===== src/rtl/rd_ctrl_async.sv =====
// Read-side controller of an asynchronous FIFO: binary/Gray read pointer,
// write-pointer synchroniser, and registered empty / almost-empty / level / underflow flags.
module rd_ctrl_async #(
  parameter int ASIZE       = 4,
  parameter int SYNC_STAGES = 2
) (
  input  logic             rd_clk,
  input  logic             rd_rst,
  input  logic             rd_inc,
  input  logic [ASIZE:0]   rd_ae_level,
  input  logic [ASIZE:0]   wr_ptr_gray,
  output logic [ASIZE-1:0] rd_addr,
  output logic [ASIZE:0]   rd_ptr,
  output logic             rd_empty,
  output logic             rd_almost_empty,
  output logic [ASIZE:0]   rd_level,
  output logic             rd_underflow
);

  logic [ASIZE:0] rbin;
  logic [ASIZE:0] rbnext;
  logic [ASIZE:0] rgnext;
  logic [ASIZE:0] wq [SYNC_STAGES];
  logic [ASIZE:0] wq_s;
  logic [ASIZE:0] wbin_s;
  logic [ASIZE:0] level_next;
  logic           rd_accept;

  // Plain flop chain; the Gray input changes one bit at a time so no logic may sit between stages.
  always_ff @(posedge rd_clk or posedge rd_rst) begin
    if (rd_rst) begin
      for (int unsigned i = 0; i < SYNC_STAGES; i++) wq[i] <= '0;
    end else begin
      wq[0] <= wr_ptr_gray;
      for (int unsigned i = 1; i < SYNC_STAGES; i++) wq[i] <= wq[i-1];
    end
  end

  assign wq_s = wq[SYNC_STAGES-1];

  always_comb begin
    wbin_s = '0;
    for (int unsigned i = 0; i <= ASIZE; i++) wbin_s[i] = ^(wq_s >> i);
  end

  always_comb begin
    rd_accept  = rd_inc & ~rd_empty;
    rbnext     = rbin + {{ASIZE{1'b0}}, rd_accept};
    rgnext     = (rbnext >> 1) ^ rbnext;
    level_next = wbin_s - rbnext;
  end

  // Flags are computed from the post-read pointer so they are valid in the same cycle the pointer moves.
  always_ff @(posedge rd_clk or posedge rd_rst) begin
    if (rd_rst) begin
      rbin            <= '0;
      rd_ptr          <= '0;
      rd_empty        <= 1'b1;
      rd_almost_empty <= 1'b1;
      rd_level        <= '0;
      rd_underflow    <= 1'b0;
    end else begin
      rbin            <= rbnext;
      rd_ptr          <= rgnext;
      rd_empty        <= (rgnext == wq_s);
      rd_almost_empty <= (level_next <= rd_ae_level);
      rd_level        <= level_next;
      rd_underflow    <= rd_inc & rd_empty;
    end
  end

  assign rd_addr = rbin[ASIZE-1:0];

endmodule


===== config.mk =====
export PLATFORM = asap7
export DESIGN_NAME = rd_ctrl_async
export DESIGN_NICKNAME = d
export VERILOG_FILES = /design/src/rtl/rd_ctrl_async.sv
export SDC_FILE = /design/constraint.sdc
export NUM_CORES = 1
export LEC_CHECK = 0
export CAP_MARGIN = 10
export CORE_ASPECT_RATIO = 0.5
export CORE_UTILIZATION = 50
export CORNER = TC
export CTS_BUF_LIST = BUFx16f_ASAP7_75t_R
export CTS_CLUSTER_SIZE = 30
export DETAILED_ROUTE_END_ITERATION = 10
export DONT_BUFFER_PORTS = 1
export PLACE_DENSITY = 0.68
export SETUP_SLACK_MARGIN = 30.0
export SYNTH_ARGS = -nofsm -noshare
export SYNTH_HDL_FRONTEND = slang
export SYNTH_SLANG_ARGS = --single-unit

===== constraint.sdc =====
# times in ps, capacitances in fF
create_clock -name rd_clk -period 630 [get_ports rd_clk]
set_input_delay 31.5 -clock rd_clk [delete_from_list [all_inputs] [get_ports rd_clk]]
set_output_delay 31.5 -clock rd_clk [all_outputs]
set_load 5 [all_outputs]

---- Word-level counts from Yosys, hierarchy flattened ----
Index checks and enable logic that the tools add are counted.
W data, S select, Z words.
operators by class
  multiplexer cells ....................... 0
  add/sub/neg operators ................... 2
  reduce and logical (&&, ||, !) cells .... 5
  bitwise gates (word level) .............. 4
  multiply operators ...................... 0
  eq/ne operators ......................... 1
  divide/modulo/power cells ............... 0
  shift operators ......................... 0
  order comparisons ....................... 1
operators by type and width
  kind               count
  $reduce_xor A5 Y1  5
  $add A5 B1 Y5      1
  $eq A5 B5 Y1       1
  $le A5 B5 Y1       1
  $sub A5 B5 Y5      1
  $xor A4 B5 Y5      1
  $and A1 B1 Y1      2
  $not A1 Y1         1
storage, ports and cells
  memories ................................ 0
  bits in writable memories ............... 0
  bits of input ports ..................... 13
  ROM bits ................................ 0
  bits in latches ......................... 0
  bits in registers ....................... 28

---- Logic depth before layout (Yosys ltp) ----
Gate-level depths: netlist (run 1).
  depth in word-level cells ............... 5
  depth in mapped cells ................... 13
  mapped depth without buffers ............ 13

---- Worst setup path after synthesis (run 1) ----
Ideal clock, no wire load.
  path type ............................... register to register
  start point ............................. reg wq, in the netlist wq_s[4]
  end point ............................... reg rd_almost_empty
  period minus slack after synthesis ...... 464.4 ps
  path slack .............................. 165.6 ps
  required time ........................... 611.2 ps
  arrival time ............................ 445.6 ps
  cell stages (with the launch flop) ...... 14
  cells stage by stage .................... DFFASRHQNx1 XOR2x2 XNOR2x2 XNOR2x1 NOR2x1 FAx1 FAx1 INVx1 FAx1 XOR2x2 XNOR2x2 XOR2x2 AO22x1 OA22x2
on the way
  word-level cells in the longest chain between the ends .. 3
  elaborated cells on any way between the ends .. 7
  classes of those cells .................. 1 x add/sub; 1 x order compare; 5 x reduce/logical
ends and longest elaborated chain
  what                    line  RTL
  start: declaration      23    logic [ASIZE:0] wq [SYNC_STAGES];
  $reduce_xor A5 Y1       43    for (int unsigned i = 0; i <= ASIZE; i++) wbin_s[i] = ^(wq_s >> i);
  $sub A5 B5 Y5 (*)       50    level_next = wbin_s - rbnext;
  $le A5 B5 Y1 (*)        66    rd_almost_empty <= (level_next <= rd_ae_level);
  end signal: assignment  66
  end: declaration        15    output logic rd_almost_empty,
Every way passes the cells marked *; elsewhere a longest branch is shown, timed or not.

---- Worst setup path in the final report (run 1) ----
  start point ............................. reg rbin[0]
  end point ............................... reg rd_almost_empty
on the way
  word-level cells in the longest chain between the ends .. 3
ends and longest elaborated chain
  what                      line  RTL
  start: declaration        20    logic [ASIZE:0] rbin;
  start signal: assignment  63    rbin <= rbnext;
  $add A5 B1 Y5             48    rbnext = rbin + {{ASIZE{1'b0}}, rd_accept};
  named net rbnext[0]       21    logic [ASIZE:0] rbnext;
  $sub A5 B5 Y5             50
  $le A5 B5 Y1              66
The timed path passes the listed nets, and every way through them passes these cells.

==> results of run 1 <==
power by group through the flow:
| stage | sequential, W | clock (W) | combinational (W) |
|---|---|---|---|
| 4_1_cts | 0.0000855 | 0.0000507 | 0.000158 |
| 2_1_floorplan | 0.0000834 | 0 | 0.000150 |
| 5_1_grt | 0.0000867 | 0.0000522 | 0.000164 |
| 3_5_place_dp | 0.0000863 | 0 | 0.000156 |
| 3_3_place_gp | 0.0000862 | 0 | 0.000155 |
| 6_report | 0.0000855 | 0.0000498 | 0.000157 |
final cells by class:
class                      count  area [sq um]
clock inverter                 1        0.0437
sequential                    27          10.2
tap                           30         0.875
fill                         185          12.3
multi-input combinational     52          6.85
clock buffer                   3         0.962
inverter                      32          1.40
timing repair buffer          12         0.889
tie                           27          1.18
worst reg2reg max path: stages, from the launching register on:
cell         delay (ps)
DFFASRHQNx1          77
INVx1                46
XNOR2x2              49
INVx1                18
NOR2x1               21
FAx1                 35
FAx1                 24
INVx1                19
FAx1                 21
XOR2x2               39
XNOR2x2              35
XOR2x2               36
AO22x1               22
OA22x2               22
final timing paths:
| path | end | slack [ps] | cells past startpoint |
|---|---|---|---|
| max | rd_almost_empty | 149 | 13 |
| min | rd_almost_empty | 3 | 1 |
| max reg2reg | rd_almost_empty | 149 | 13 |
| min reg2reg | wq_s[0] | 46 | 1 |
| max in group asynchronous | rd_almost_empty | 574 | 2 |
| min in group asynchronous | wq[7] | 7 | 2 |
metrics by stage:
step / std cells / area [sq um] / util (%) / total power (W)
after global placement: 169 / 20.6 / 59.3 / 0.000241
after CTS: 184 / 22.4 / 64.5 / 0.000294
after global routing: 184 / 22.4 / 64.5 / 0.000302
after floorplan: 139 / 19.8 / - / 0.000233
after detailed placement: 169 / 20.6 / 59.3 / 0.000243
final: 184 / 22.4 / 64.5 / 0.000292
per-layer routing:
layer	track usage, %	vias up	part of all wire, %
M6	0	0	0
M4	3.66	12	16
M3	8.33	66	41
M1	-	371	-
M2	10.6	509	40
M5	1.08	0	3.4
M7	0	-	0
registers in the layout (all words and copies together) (netlist names):
register and flops:
wq 5, rd_level 5, wq_s 5, rd_almost_empty 1, rbin 5, rd_empty 1, rd_ptr 4, rd_underflow 1
Yosys cell counts:
master       count
AND4x1           1
AOI21x1          3
XNOR2x2         11
AND3x1           1
NAND2x1          3
XOR2x2           8
MAJx2            1
OAI21x1          1
AO21x1           1
AO22x1           1
OA21x2           1
OA211x2          1
NOR2x1           4
OR3x1            2
FAx1             3
NAND2x2          1
OA22x2           1
OR4x1            1
OR2x2            1
AND2x2           4
DFFASRHQNx1     27
TIEHIx1          1
BUFx3            1
INVx1           32
XNOR2x1          2
cells in the final DEF (no fill, tap or decap):
master and instances:
NAND2x1 3, INVx1 33, AO22x1 1, NAND2x2 1, BUFx3 1, BUFx16f 3, OA22x2 1, AND4x1 1
MAJx2 1, OR3x1 2, XNOR2x1 2, BUFx2 11, OAI21x1 1, OR2x2 1, AND3x1 1, FAx1 3
XOR2x2 8, AOI21x1 3, TIEHIx1 27, XNOR2x2 11, NOR2x1 4, DFFASRHQNx1 27, OA21x2 1, AND2x2 4
OA211x2 1, AO21x1 1, OR4x1 1
cells by family (layout without fill, tap and decap cells):
group                    count (synthesis)  in the layout  share of synthesized area, %
AO/OA/AOI/OAI                            9              9                          5.64
XOR/XNOR                                21             21                          18.2
adder cells (fa/ha/maj)                  4              4                          3.99
buffers and inverters                   33             48                          7.99
flip-flops                              27             27                          55.0
other                                    1             27                         0.235
AND/OR/NAND/NOR                         18             18                          8.93
timing repair:
item / CTS / global route
gates resized for setup: 0 / 0
endpoints found under the hold margin: 6 / 0
hold buffers: 11 / 0
setup buffers: 0 / 0
==> summary.txt, run 1 <==
Synth
  – Synthesized area: 18.6 sq um
  – Area fraction of the dominant cell type after synthesis: 55.0%
  – Ranking of synthesized cells by area: DFFASRHQNx1 55%, XNOR2x2 9.5%, INVx1 7.5%
  – Sequential cell area fraction in the yosys report: between 50 and 60%
  – Avg Inst Size Synth: 0.165 sq um
  – Synth warnings: 1
  – Area leader, netlist: DFFASRHQNx1
  – Synthesized flop and latch total: 27
  – Post-synth cell types: 25
  – Synth Instances: 113

Floorplan
  – Initial Utilization: 53.5%
  – Die area: between 60 and 70 sq um
  – Die H: 6.32 um
  – FP Rows: 15
  – # IOs: 30
  – DIE WIDTH: 10.6 um
  – Core box area: 34.8 sq um

Clock tree
  – Clock Latency Late Sink: around 37 ps
  – Sink Count: 27
  – Clock Root Buffer: BUFx16f
  – Cts bufs inserted: 3
  – Htree depth: 1
  – CTS tree: done
  – CTS clk-pin slew, worst paths: approximately 11 ps
  – Clock Tree Buf Depth: 2

STA
  – Tmin final: 481 ps
  – Fin Setup TNS: 0 ps
  – Setup violators final: 0
  – Worst Skew: 2.17 ps
  – Max transition margin: between 70 and 80%
  – Fin crit share: 76.3%
  – Hold Slack: about 2.6 ps
  – Fin worst setup slack: 149 ps
  – RSZ-0062 raised after global routing: no
  – Worst Tran Pin Value: 86.5 ps
  – Final Hold Vio Count: 0
  – Fmax: 2080 MHz
  – Fin. max-slew vios: 0

Power
  – NetSw: approximately 0.00012 W
  – Cell-internal power: 0.000175 W
  – Comb power frac: 53.7%
  – Clk network pwr share: between 10% and 20%
  – PwrDens: around 13000 nW/um^2
  – Sequential Power Share: 29.3%
  – Worst IR Drop VDD: 0.00332 V
  – P_leak: 12.9 nW
  – Net Sw Frac: between 40% and 50%

Worst setup path
  – RR Startpoint: rbin[0]
  – Critical Path Start: rbin[0]
  – Critical path launch point type: flip-flop
  – Critical path capture point type: flip-flop
  – Worst Path Arrival: 501 ps
  – CP max stage cell: DFFASRHQNx1
  – Crit path buffers/inverters: 3
  – Slowest cell delay on critical path: 77 ps
  – Worst setup path class: flip-flop to flip-flop
  – Peak fanout along the critical path: 6
  – Family with the most delay on the worst path: XOR/XNOR gates
  – CP cell instances: INVx1, XNOR2x2, INVx1, NOR2x1, FAx1, FAx1, INVx1, FAx1, XOR2x2, XNOR2x2, XOR2x2, AO22x1, OA22x2
  – WP data required: ~650 ps

Routing
  – Via/cell ratio: about 5.2
  – Residual DRC: 0
  – Vias: ~960
  – M2 Wirelength: 94 um
  – Routed WL: 237 um
  – Routed M4 length: 37 um
  – Drt initial violations: 7
  – DRT Pass-1 Iters: 3
  – Avg WL per Cell: 1.29 um
  – Routed wl M3: 97 um
  – Antenna-violating nets left: 0

Finish
  – Synthesis-to-finish area growth: 20.5%
  – Ant diodes: 0
  – Share of layout cells above drive strength 1: 28.6%
  – # nets final: 171

Global route
  – Vias in the first global route: 922
  – Largest net degree at the start of global routing: 28
  – Total global routing overflow: 0
  – Gr usage total: 4.76%
  – First-pass GRT wire length: 404 um

Worst hold path
  – Worst hold start: rd_ae_level[4]
  – Worst min path class: input port to flip-flop

Run status
  – Status: complete, no violations

Job
  – Max-capacitance violation count: 0

Placed design
  – Port Buffers: 0
  – DP HPWL: 195 um
  – Post-Place Setup Slack: 150 ps
  – GPL Wtd Cong: 0.514
(Power assumes the default switching activity.)
==> run 2: changes to the inputs <==
--- a/config.mk
+++ b/config.mk
@@ -5,6 +5,7 @@
 export SDC_FILE = /design/constraint.sdc
 export NUM_CORES = 1
 export LEC_CHECK = 0
+export ABC_AREA = 1
 export CAP_MARGIN = 10
 export CORE_ASPECT_RATIO = 0.5
 export CORE_UTILIZATION = 50
@@ -13,7 +14,7 @@
 export CTS_CLUSTER_SIZE = 30
 export DETAILED_ROUTE_END_ITERATION = 10
 export DONT_BUFFER_PORTS = 1
-export PLACE_DENSITY = 0.68
+export PLACE_DENSITY = 0.7
 export SETUP_SLACK_MARGIN = 30.0
 export SYNTH_ARGS = -nofsm -noshare
 export SYNTH_HDL_FRONTEND = slang
==> constraint.sdc (replaced) <==
# times in ps, capacitances in fF
create_clock -name rd_clk -period 420 [get_ports rd_clk]
set_input_delay 21 -clock rd_clk [delete_from_list [all_inputs] [get_ports rd_clk]]
set_output_delay 21 -clock rd_clk [all_outputs]
set_load 5 [all_outputs]
==> run 2 against run 1 <==
Effect of this change:
- via count increased by 29%
- final area increased by 20%
- combinational power increased by 78%
- utilization increased by 3.2 points
- clock-buffer cell count unchanged
- clock power increased by 53%
==> summary.txt, run 2 <==
Routing
  – Residual DRC: 0
  – DRT Pass-1 Iters: 2
  – Avg WL per Cell: about 1.5 um
  – Routed WL: ~340 um
  – Antenna-violating nets left: 0
  – Vias: 1235
  – Drt initial violations: 25
  – Via/cell ratio: 5.35

Clock tree
  – Clock Root Buffer: BUFx16f
  – Clock Tree Buf Depth: 2
  – CTS tree: done
  – Cts bufs inserted: 3
  – Htree depth: 1
  – Clock Latency Late Sink: 38 ps
  – Sink Count: 27
  – CTS clk-pin slew, worst paths: 13 ps

Run status
  – Status: complete, no violations

STA
  – Fin. max-slew vios: 0
  – Setup violators final: 0
  – Max transition margin: 26.9%
  – Final Hold Vio Count: 0
  – Worst Skew: 2.68 ps
  – Fin crit share: around 96%
  – Fin Setup TNS: 0 ps
  – RSZ-0062 raised after global routing: yes
  – Worst Tran Pin Value: 234 ps
  – Tmin final: 405 ps
  – Fmax: 2470 MHz

Finish
  – Register area: 10.2 sq um
  – Commonest non-fill, non-tap cells in the layout: 34 x INVx1, 27 x DFFASRHQNx1, 27 x TIEHIx1, 14 x BUFx3
  – Design Area, Final: 27.0 sq um
  – Ant diodes: 0
  – Synthesis-to-finish area growth: 25.8%
  – Multi-input logic area: 9.39 sq um
  – Share of layout cells above drive strength 1: 32.2%
  – # nets final: 216
  – Commonest non-fill, non-tap cell in the layout: INVx1
  – Fillers: between 200 and 250
  – Non-filler cells, final: 231

Synth
  – Synth Instances: around 140
  – Sequential cell area fraction in the yosys report: 47.7%
  – Area leader, netlist: DFFASRHQNx1
  – Post-synth cell types: 25
  – Synth warnings: 1
  – Cell with the most instances after synthesis: INVx1
  – Asr flop ratio synth: 100%
  – Ranking of synthesized cells by area: DFFASRHQNx1 48%, INVx1 7.3%, AOI21x1 6.5%
  – Area fraction of the dominant cell type after synthesis: 47.7%
  – Commonest cells in the netlist: 36 x INVx1, 27 x DFFASRHQNx1, 12 x AOI21x1
  – Ys flop type: DFFASRHQNx1
  – Synthesized flop and latch total: 27
  – Synthesized area: 21.5 sq um
  – Avg Inst Size Synth: 0.151 sq um

Placed design
  – Port Buffers: 0
  – Dpl cells: 206
  – DP HPWL: 259 um
  – GPL Wtd Cong: around 0.54
  – Placed Area: 24.1 sq um

Global route
  – Largest net degree at the start of global routing: 28
  – Gr usage total: under 10%
  – Total global routing overflow: 0
  – Vias in the first global route: 1289
  – First-pass GRT wire length: around 560 um

Floorplan
  – Die area: 74.8 sq um
  – Die H: 6.63 um
  – # IOs: 30
  – Initial Utilization: 53.8%
  – Core box area: around 40 sq um
  – DIE WIDTH: ~11 um
  – FP Rows: 16

Power
  – PwrDens: 17900 nW/um^2
  – Sequential Power Share: about a quarter
  – P_leak: about 17 nW
  – NetSw: 0.000212 W
  – Cell-internal power: 0.000271 W
  – Comb power frac: 57.9%
  – Clk network pwr share: 15.8%
  – Worst IR Drop VDD: between 0.005 and 0.006 V
  – Tot Pwr: 0.000483 W
  – Net Sw Frac: a little over two fifths

Worst hold path
  – Worst min path class: input port to flip-flop

Worst setup path
  – Critical path capture point type: flip-flop
  – CP cell instances: XOR2x2, NAND2x2, AOI21x1, OAI21x1, INVx2, FAx1, FAx1, INVx1, FAx1, BUFx3, OA22x2, AOI21x1, OAI21x1
  – R2r setup slk: 15 ps
  – Cell mode on critical path: FAx1
  – Peak fanout along the critical path: 4
  – Worst Path Arrival: 425 ps
  – Slowest cell delay on critical path: 72 ps
  – WP data required: about 440 ps
  – Critical path launch point type: flip-flop
  – CP max stage cell: DFFASRHQNx1
  – Worst setup path class: flip-flop to flip-flop

Job
  – Max-capacitance violation count: 0
==> run 2: path summary, 6_finish.rpt <==
check | depth (start not counted) | to | from
worst max-delay path | 13 | rd_almost_empty | wq_s[4]
worst min-delay path | 2 | wq[6] | wr_ptr_gray[1]
worst max register to register | 13 | rd_almost_empty | wq_s[4]
worst min register to register | 1 | wq_s[0] | wq[5]
max in group asynchronous | 1 | rd_empty | rd_rst
min in group asynchronous | 1 | rd_level[3] | rd_rst
==> run 2: cells by family (layout without fill, tap and decap cells) <==
family          Yosys count  in the layout  synth area share, %
buf+inv                  41             72                 8.96
simple gates             34             34                 18.6
xor+xnor                 11             11                 8.28
compound gates           25             25                 13.4
flops                    27             27                 47.7
fa+ha+maj                 3              3                 2.85
other cells               1             27                0.204
==> run 2: layout make-up <==
cell class                      count  share of cell area, %
Tap cell                           32                   3.45
Clock inverter                      1                  0.216
Clock buffer                        3                   3.56
Multi-Input combinational cell     73                   34.8
Tie cell                           27                   4.37
Sequential cell                    27                   37.9
Inverter                           40                   6.91
Timing Repair Buffer               28                   8.85
==> run 2: critical path: cells and delay by family (launching register included) <==
family	cells	cell delay [ps]
flip-flops	1	72
buffers and inverters	3	60
XOR/XNOR	1	46
adder cells (fa/ha/maj)	3	105
AND/OR/NAND/NOR	1	21
AO/OA/AOI/OAI	5	82
==> run 2: per-layer routing <==
metal | routed length [um] | up-vias | global-route usage (%)
M7 | 0 | - | 0
M6 | 0 | 0 | 0
M5 | 9 | 0 | 1.14
M4 | 43 | 13 | 3.94
M3 | 155 | 60 | 11.8
M2 | 129 | 666 | 12.7
M1 | - | 496 | -
==> run 2: repair_timing <==
| action | CTS | global route |
|---|---|---|
| hold buffers | 12 | 0 |
| setup buffers | 6 | 3 |
| endpoints found under the hold margin | 7 | 0 |
| pin swaps | 12 | 7 |
| gates resized for setup | 1 | 4 |
| endpoints found under the setup margin | 2 | 3 |
==> run 2: metrics by stage <==
step | setup WS, ps | utilization, % | hold WS, ps
2_1_floorplan | 8.13 | - | 10.6
6_report | 15.3 | 67.7 | 1.53
5_1_grt | -1.13 | 67.7 | 1.53
3_5_place_dp | -3.14 | 60.3 | 10.7
4_1_cts | 20.0 | 66.6 | 1.68
3_3_place_gp | 7.64 | 60.3 | 10.7
==> run 2: power by group through the flow <==
stage	clock network (W)	logic, W	registers, W
2_1_floorplan	0	0.000222	0.000127
3_3_place_gp	0	0.000252	0.000128
3_5_place_dp	0	0.000253	0.000129
4_1_cts	0.0000772	0.000264	0.000127
5_1_grt	0.0000793	0.000294	0.000129
6_report	0.0000763	0.000280	0.000127
==> run 3: changes to the inputs <==
--- a/config.mk
+++ b/config.mk
@@ -7,14 +7,16 @@
 export LEC_CHECK = 0
 export ABC_AREA = 1
 export CAP_MARGIN = 10
+export CELL_PAD_IN_SITES_DETAIL_PLACEMENT = 1
+export CELL_PAD_IN_SITES_GLOBAL_PLACEMENT = 1
 export CORE_ASPECT_RATIO = 0.5
-export CORE_UTILIZATION = 50
+export CORE_UTILIZATION = 45
 export CORNER = TC
 export CTS_BUF_LIST = BUFx16f_ASAP7_75t_R
 export CTS_CLUSTER_SIZE = 30
 export DETAILED_ROUTE_END_ITERATION = 10
 export DONT_BUFFER_PORTS = 1
-export PLACE_DENSITY = 0.7
+export PLACE_DENSITY_LB_ADDON = 0.1
 export SETUP_SLACK_MARGIN = 30.0
 export SYNTH_ARGS = -nofsm -noshare
 export SYNTH_HDL_FRONTEND = slang
==> run 3 against run 2 <==
Effect of this change:
- clock-buffer cell count unchanged
- critical path depth decreased by 1
- die area increased by 8.4%
- first-iteration DRC count increased by 12%
- highest routed layer unchanged
- clock skew decreased by 0.48 ps
- critical endpoint unchanged
- largest cell class unchanged
- via count increased by 3.8%
- combinational power decreased by 3%
- worst hold slack improved by 0.49 ps
- sequential share of layout area increased by 0.21 points
- register-to-register slack improved by 9 ps
==> summary.txt, run 3 (synthesized netlist as in run 2, its figures left out) <==
Routing
  – Vias: 1282
  – Via/cell ratio: 5.50
  – Residual DRC: 0
  – Avg WL per Cell: 1.58 um
  – DRT Pass-1 Iters: 2
  – Drt initial violations: 28
  – Routed WL: 369 um
  – Antenna-violating nets left: 0

Clock tree
  – Clock Root Buffer: BUFx16f
  – Clock Latency Late Sink: ~38 ps
  – CTS clk-pin slew, worst paths: 13 ps
  – Sink Count: 27
  – CTS tree: done
  – Clock Tree Buf Depth: 2
  – Htree depth: 1
  – Cts bufs inserted: 3

Power
  – PwrDens: 17600 nW/um^2
  – Worst IR Drop VDD: 0.00562 V
  – P_leak: 16.5 nW

Placed design
  – DP HPWL: 290 um
  – Post-Place Setup Slack: -3.33 ps
  – Port Buffers: 0
  – GPL Wtd Cong: about 0.54

STA
  – Worst Skew: 2.21 ps
  – Tmin final: 396 ps
  – Max transition margin: 28.2%
  – Final Hold Vio Count: 0
  – Fin worst setup slack: 23.9 ps
  – RSZ-0062 raised after global routing: yes
  – Fmax: ~2500 MHz
  – Worst Tran Pin Value: 230 ps
  – Fin. max-slew vios: 0
  – Fin crit share: a little over nine tenths
  – Fin Setup TNS: 0 ps
  – Setup violators final: 0
  – Hold Slack: 2.02 ps

Worst setup path
  – Critical path capture point type: flip-flop
  – WP data required: ~440 ps
  – R2r setup slk: between 20 and 25 ps
  – Critical path launch point type: flip-flop
  – Peak fanout along the critical path: 4
  – Worst setup path class: flip-flop to flip-flop
  – Worst Path Arrival: 416 ps
  – Depth of the most critical reg-to-reg path: 12

Floorplan
  – Initial Utilization: approximately 48%
  – # IOs: 30
  – Die area: 81.0 sq um
  – FP Rows: 17
  – Die H: 6.89 um
  – Core box area: 44.6 sq um
  – DIE WIDTH: 11.8 um

Global route
  – Largest net degree at the start of global routing: 28
  – Vias in the first global route: 1330
  – Total global routing overflow: 0
  – First-pass GRT wire length: 622 um
  – Gr usage total: 6.02%

Finish
  – # nets final: about 220
  – Commonest non-fill, non-tap cells in the layout: 36 x INVx1, 27 x DFFASRHQNx1, 27 x TIEHIx1, 16 x BUFx3
  – Share of layout cells above drive strength 1: 30.7%
  – Ant diodes: 0
  – Fillers: 325
  – Core Util, Final: around 60%
  – Synthesis-to-finish area growth: 25.1%
  – Commonest non-fill, non-tap cell in the layout: INVx1

Worst hold path
  – Worst min path class: input port to flip-flop
  – Worst Hold Depth: 2

Job
  – Max-capacitance violation count: 0

Run status
  – Status: complete, no violations
run 3: power breakdown:
part           switching (W)  leakage, nW  internal [W]
logic               0.000168         10.2      0.000103
registers          0.0000165         4.80      0.000108
clock network      0.0000262         1.56     0.0000500
run 3: worst paths after layout:
check                             endpoint            from
setup / recovery           rd_almost_empty         wq_s[3]
hold / removal                       wq[6]  wr_ptr_gray[1]
setup reg to reg           rd_almost_empty         wq_s[3]
hold reg to reg                    wq_s[1]           wq[6]
max in group asynchronous         rd_empty          rd_rst
min in group asynchronous      rd_level[2]          rd_rst
run 3: what timing repair did:
action	CTS	global route
setup buffers	7	0
endpoints found under the hold margin	7	0
setup endpoints to repair	1	1
gates cloned	0	0
pin swaps	12	5
gates resized for setup	1	1
hold buffers	12	0
run 3: per-stage QoR:
stage / instances / power, W / instance area [sq um]
6_report: 233 / 0.000472 / 26.9
5_1_grt: 233 / 0.000492 / 26.9
4_1_cts: 233 / 0.000476 / 26.9
3_5_place_dp: 210 / 0.000389 / 24.3
3_3_place_gp: 210 / 0.000386 / 24.3
2_1_floorplan: 168 / 0.000350 / 22.6
run 3: metal layers:
metal / track usage (%) / routed length [um] / vias up
M1: - / - / 495
M2: 13.1 / 148 / 713
M3: 11.7 / 170 / 59
M4: 3.74 / 40 / 15
M5: 1.09 / 9 / 0
M6: 0 / 0 / 0
M7: 0 / 0 / -
run 3: layout make-up:
| cell class | instances | area [sq um] | area share, % |
|---|---|---|---|
| flip-flops and latches | 27 | 10.2 | 38.1 |
| multi-input cells | 73 | 9.33 | 34.7 |
| repair buffers | 28 | 2.27 | 8.46 |
| inverters | 40 | 1.85 | 6.89 |
| tie cells | 27 | 1.18 | 4.40 |
| well taps | 34 | 0.991 | 3.69 |
| clock buffers | 3 | 0.962 | 3.58 |
| clock inverters | 1 | 0.0437 | 0.163 |
run 3: critical path, cell delays in order, from the launching register on:
cell and delay [ps]:
DFFASRHQNx1 71, XOR2x2 50, NAND2x2 16, NAND2x2 16
XOR2x2 31, FAx1 31, FAx1 24, INVx1 18
FAx1 44, BUFx3 27, OA22x2 24, AOI21x1 10
OAI21x1 13
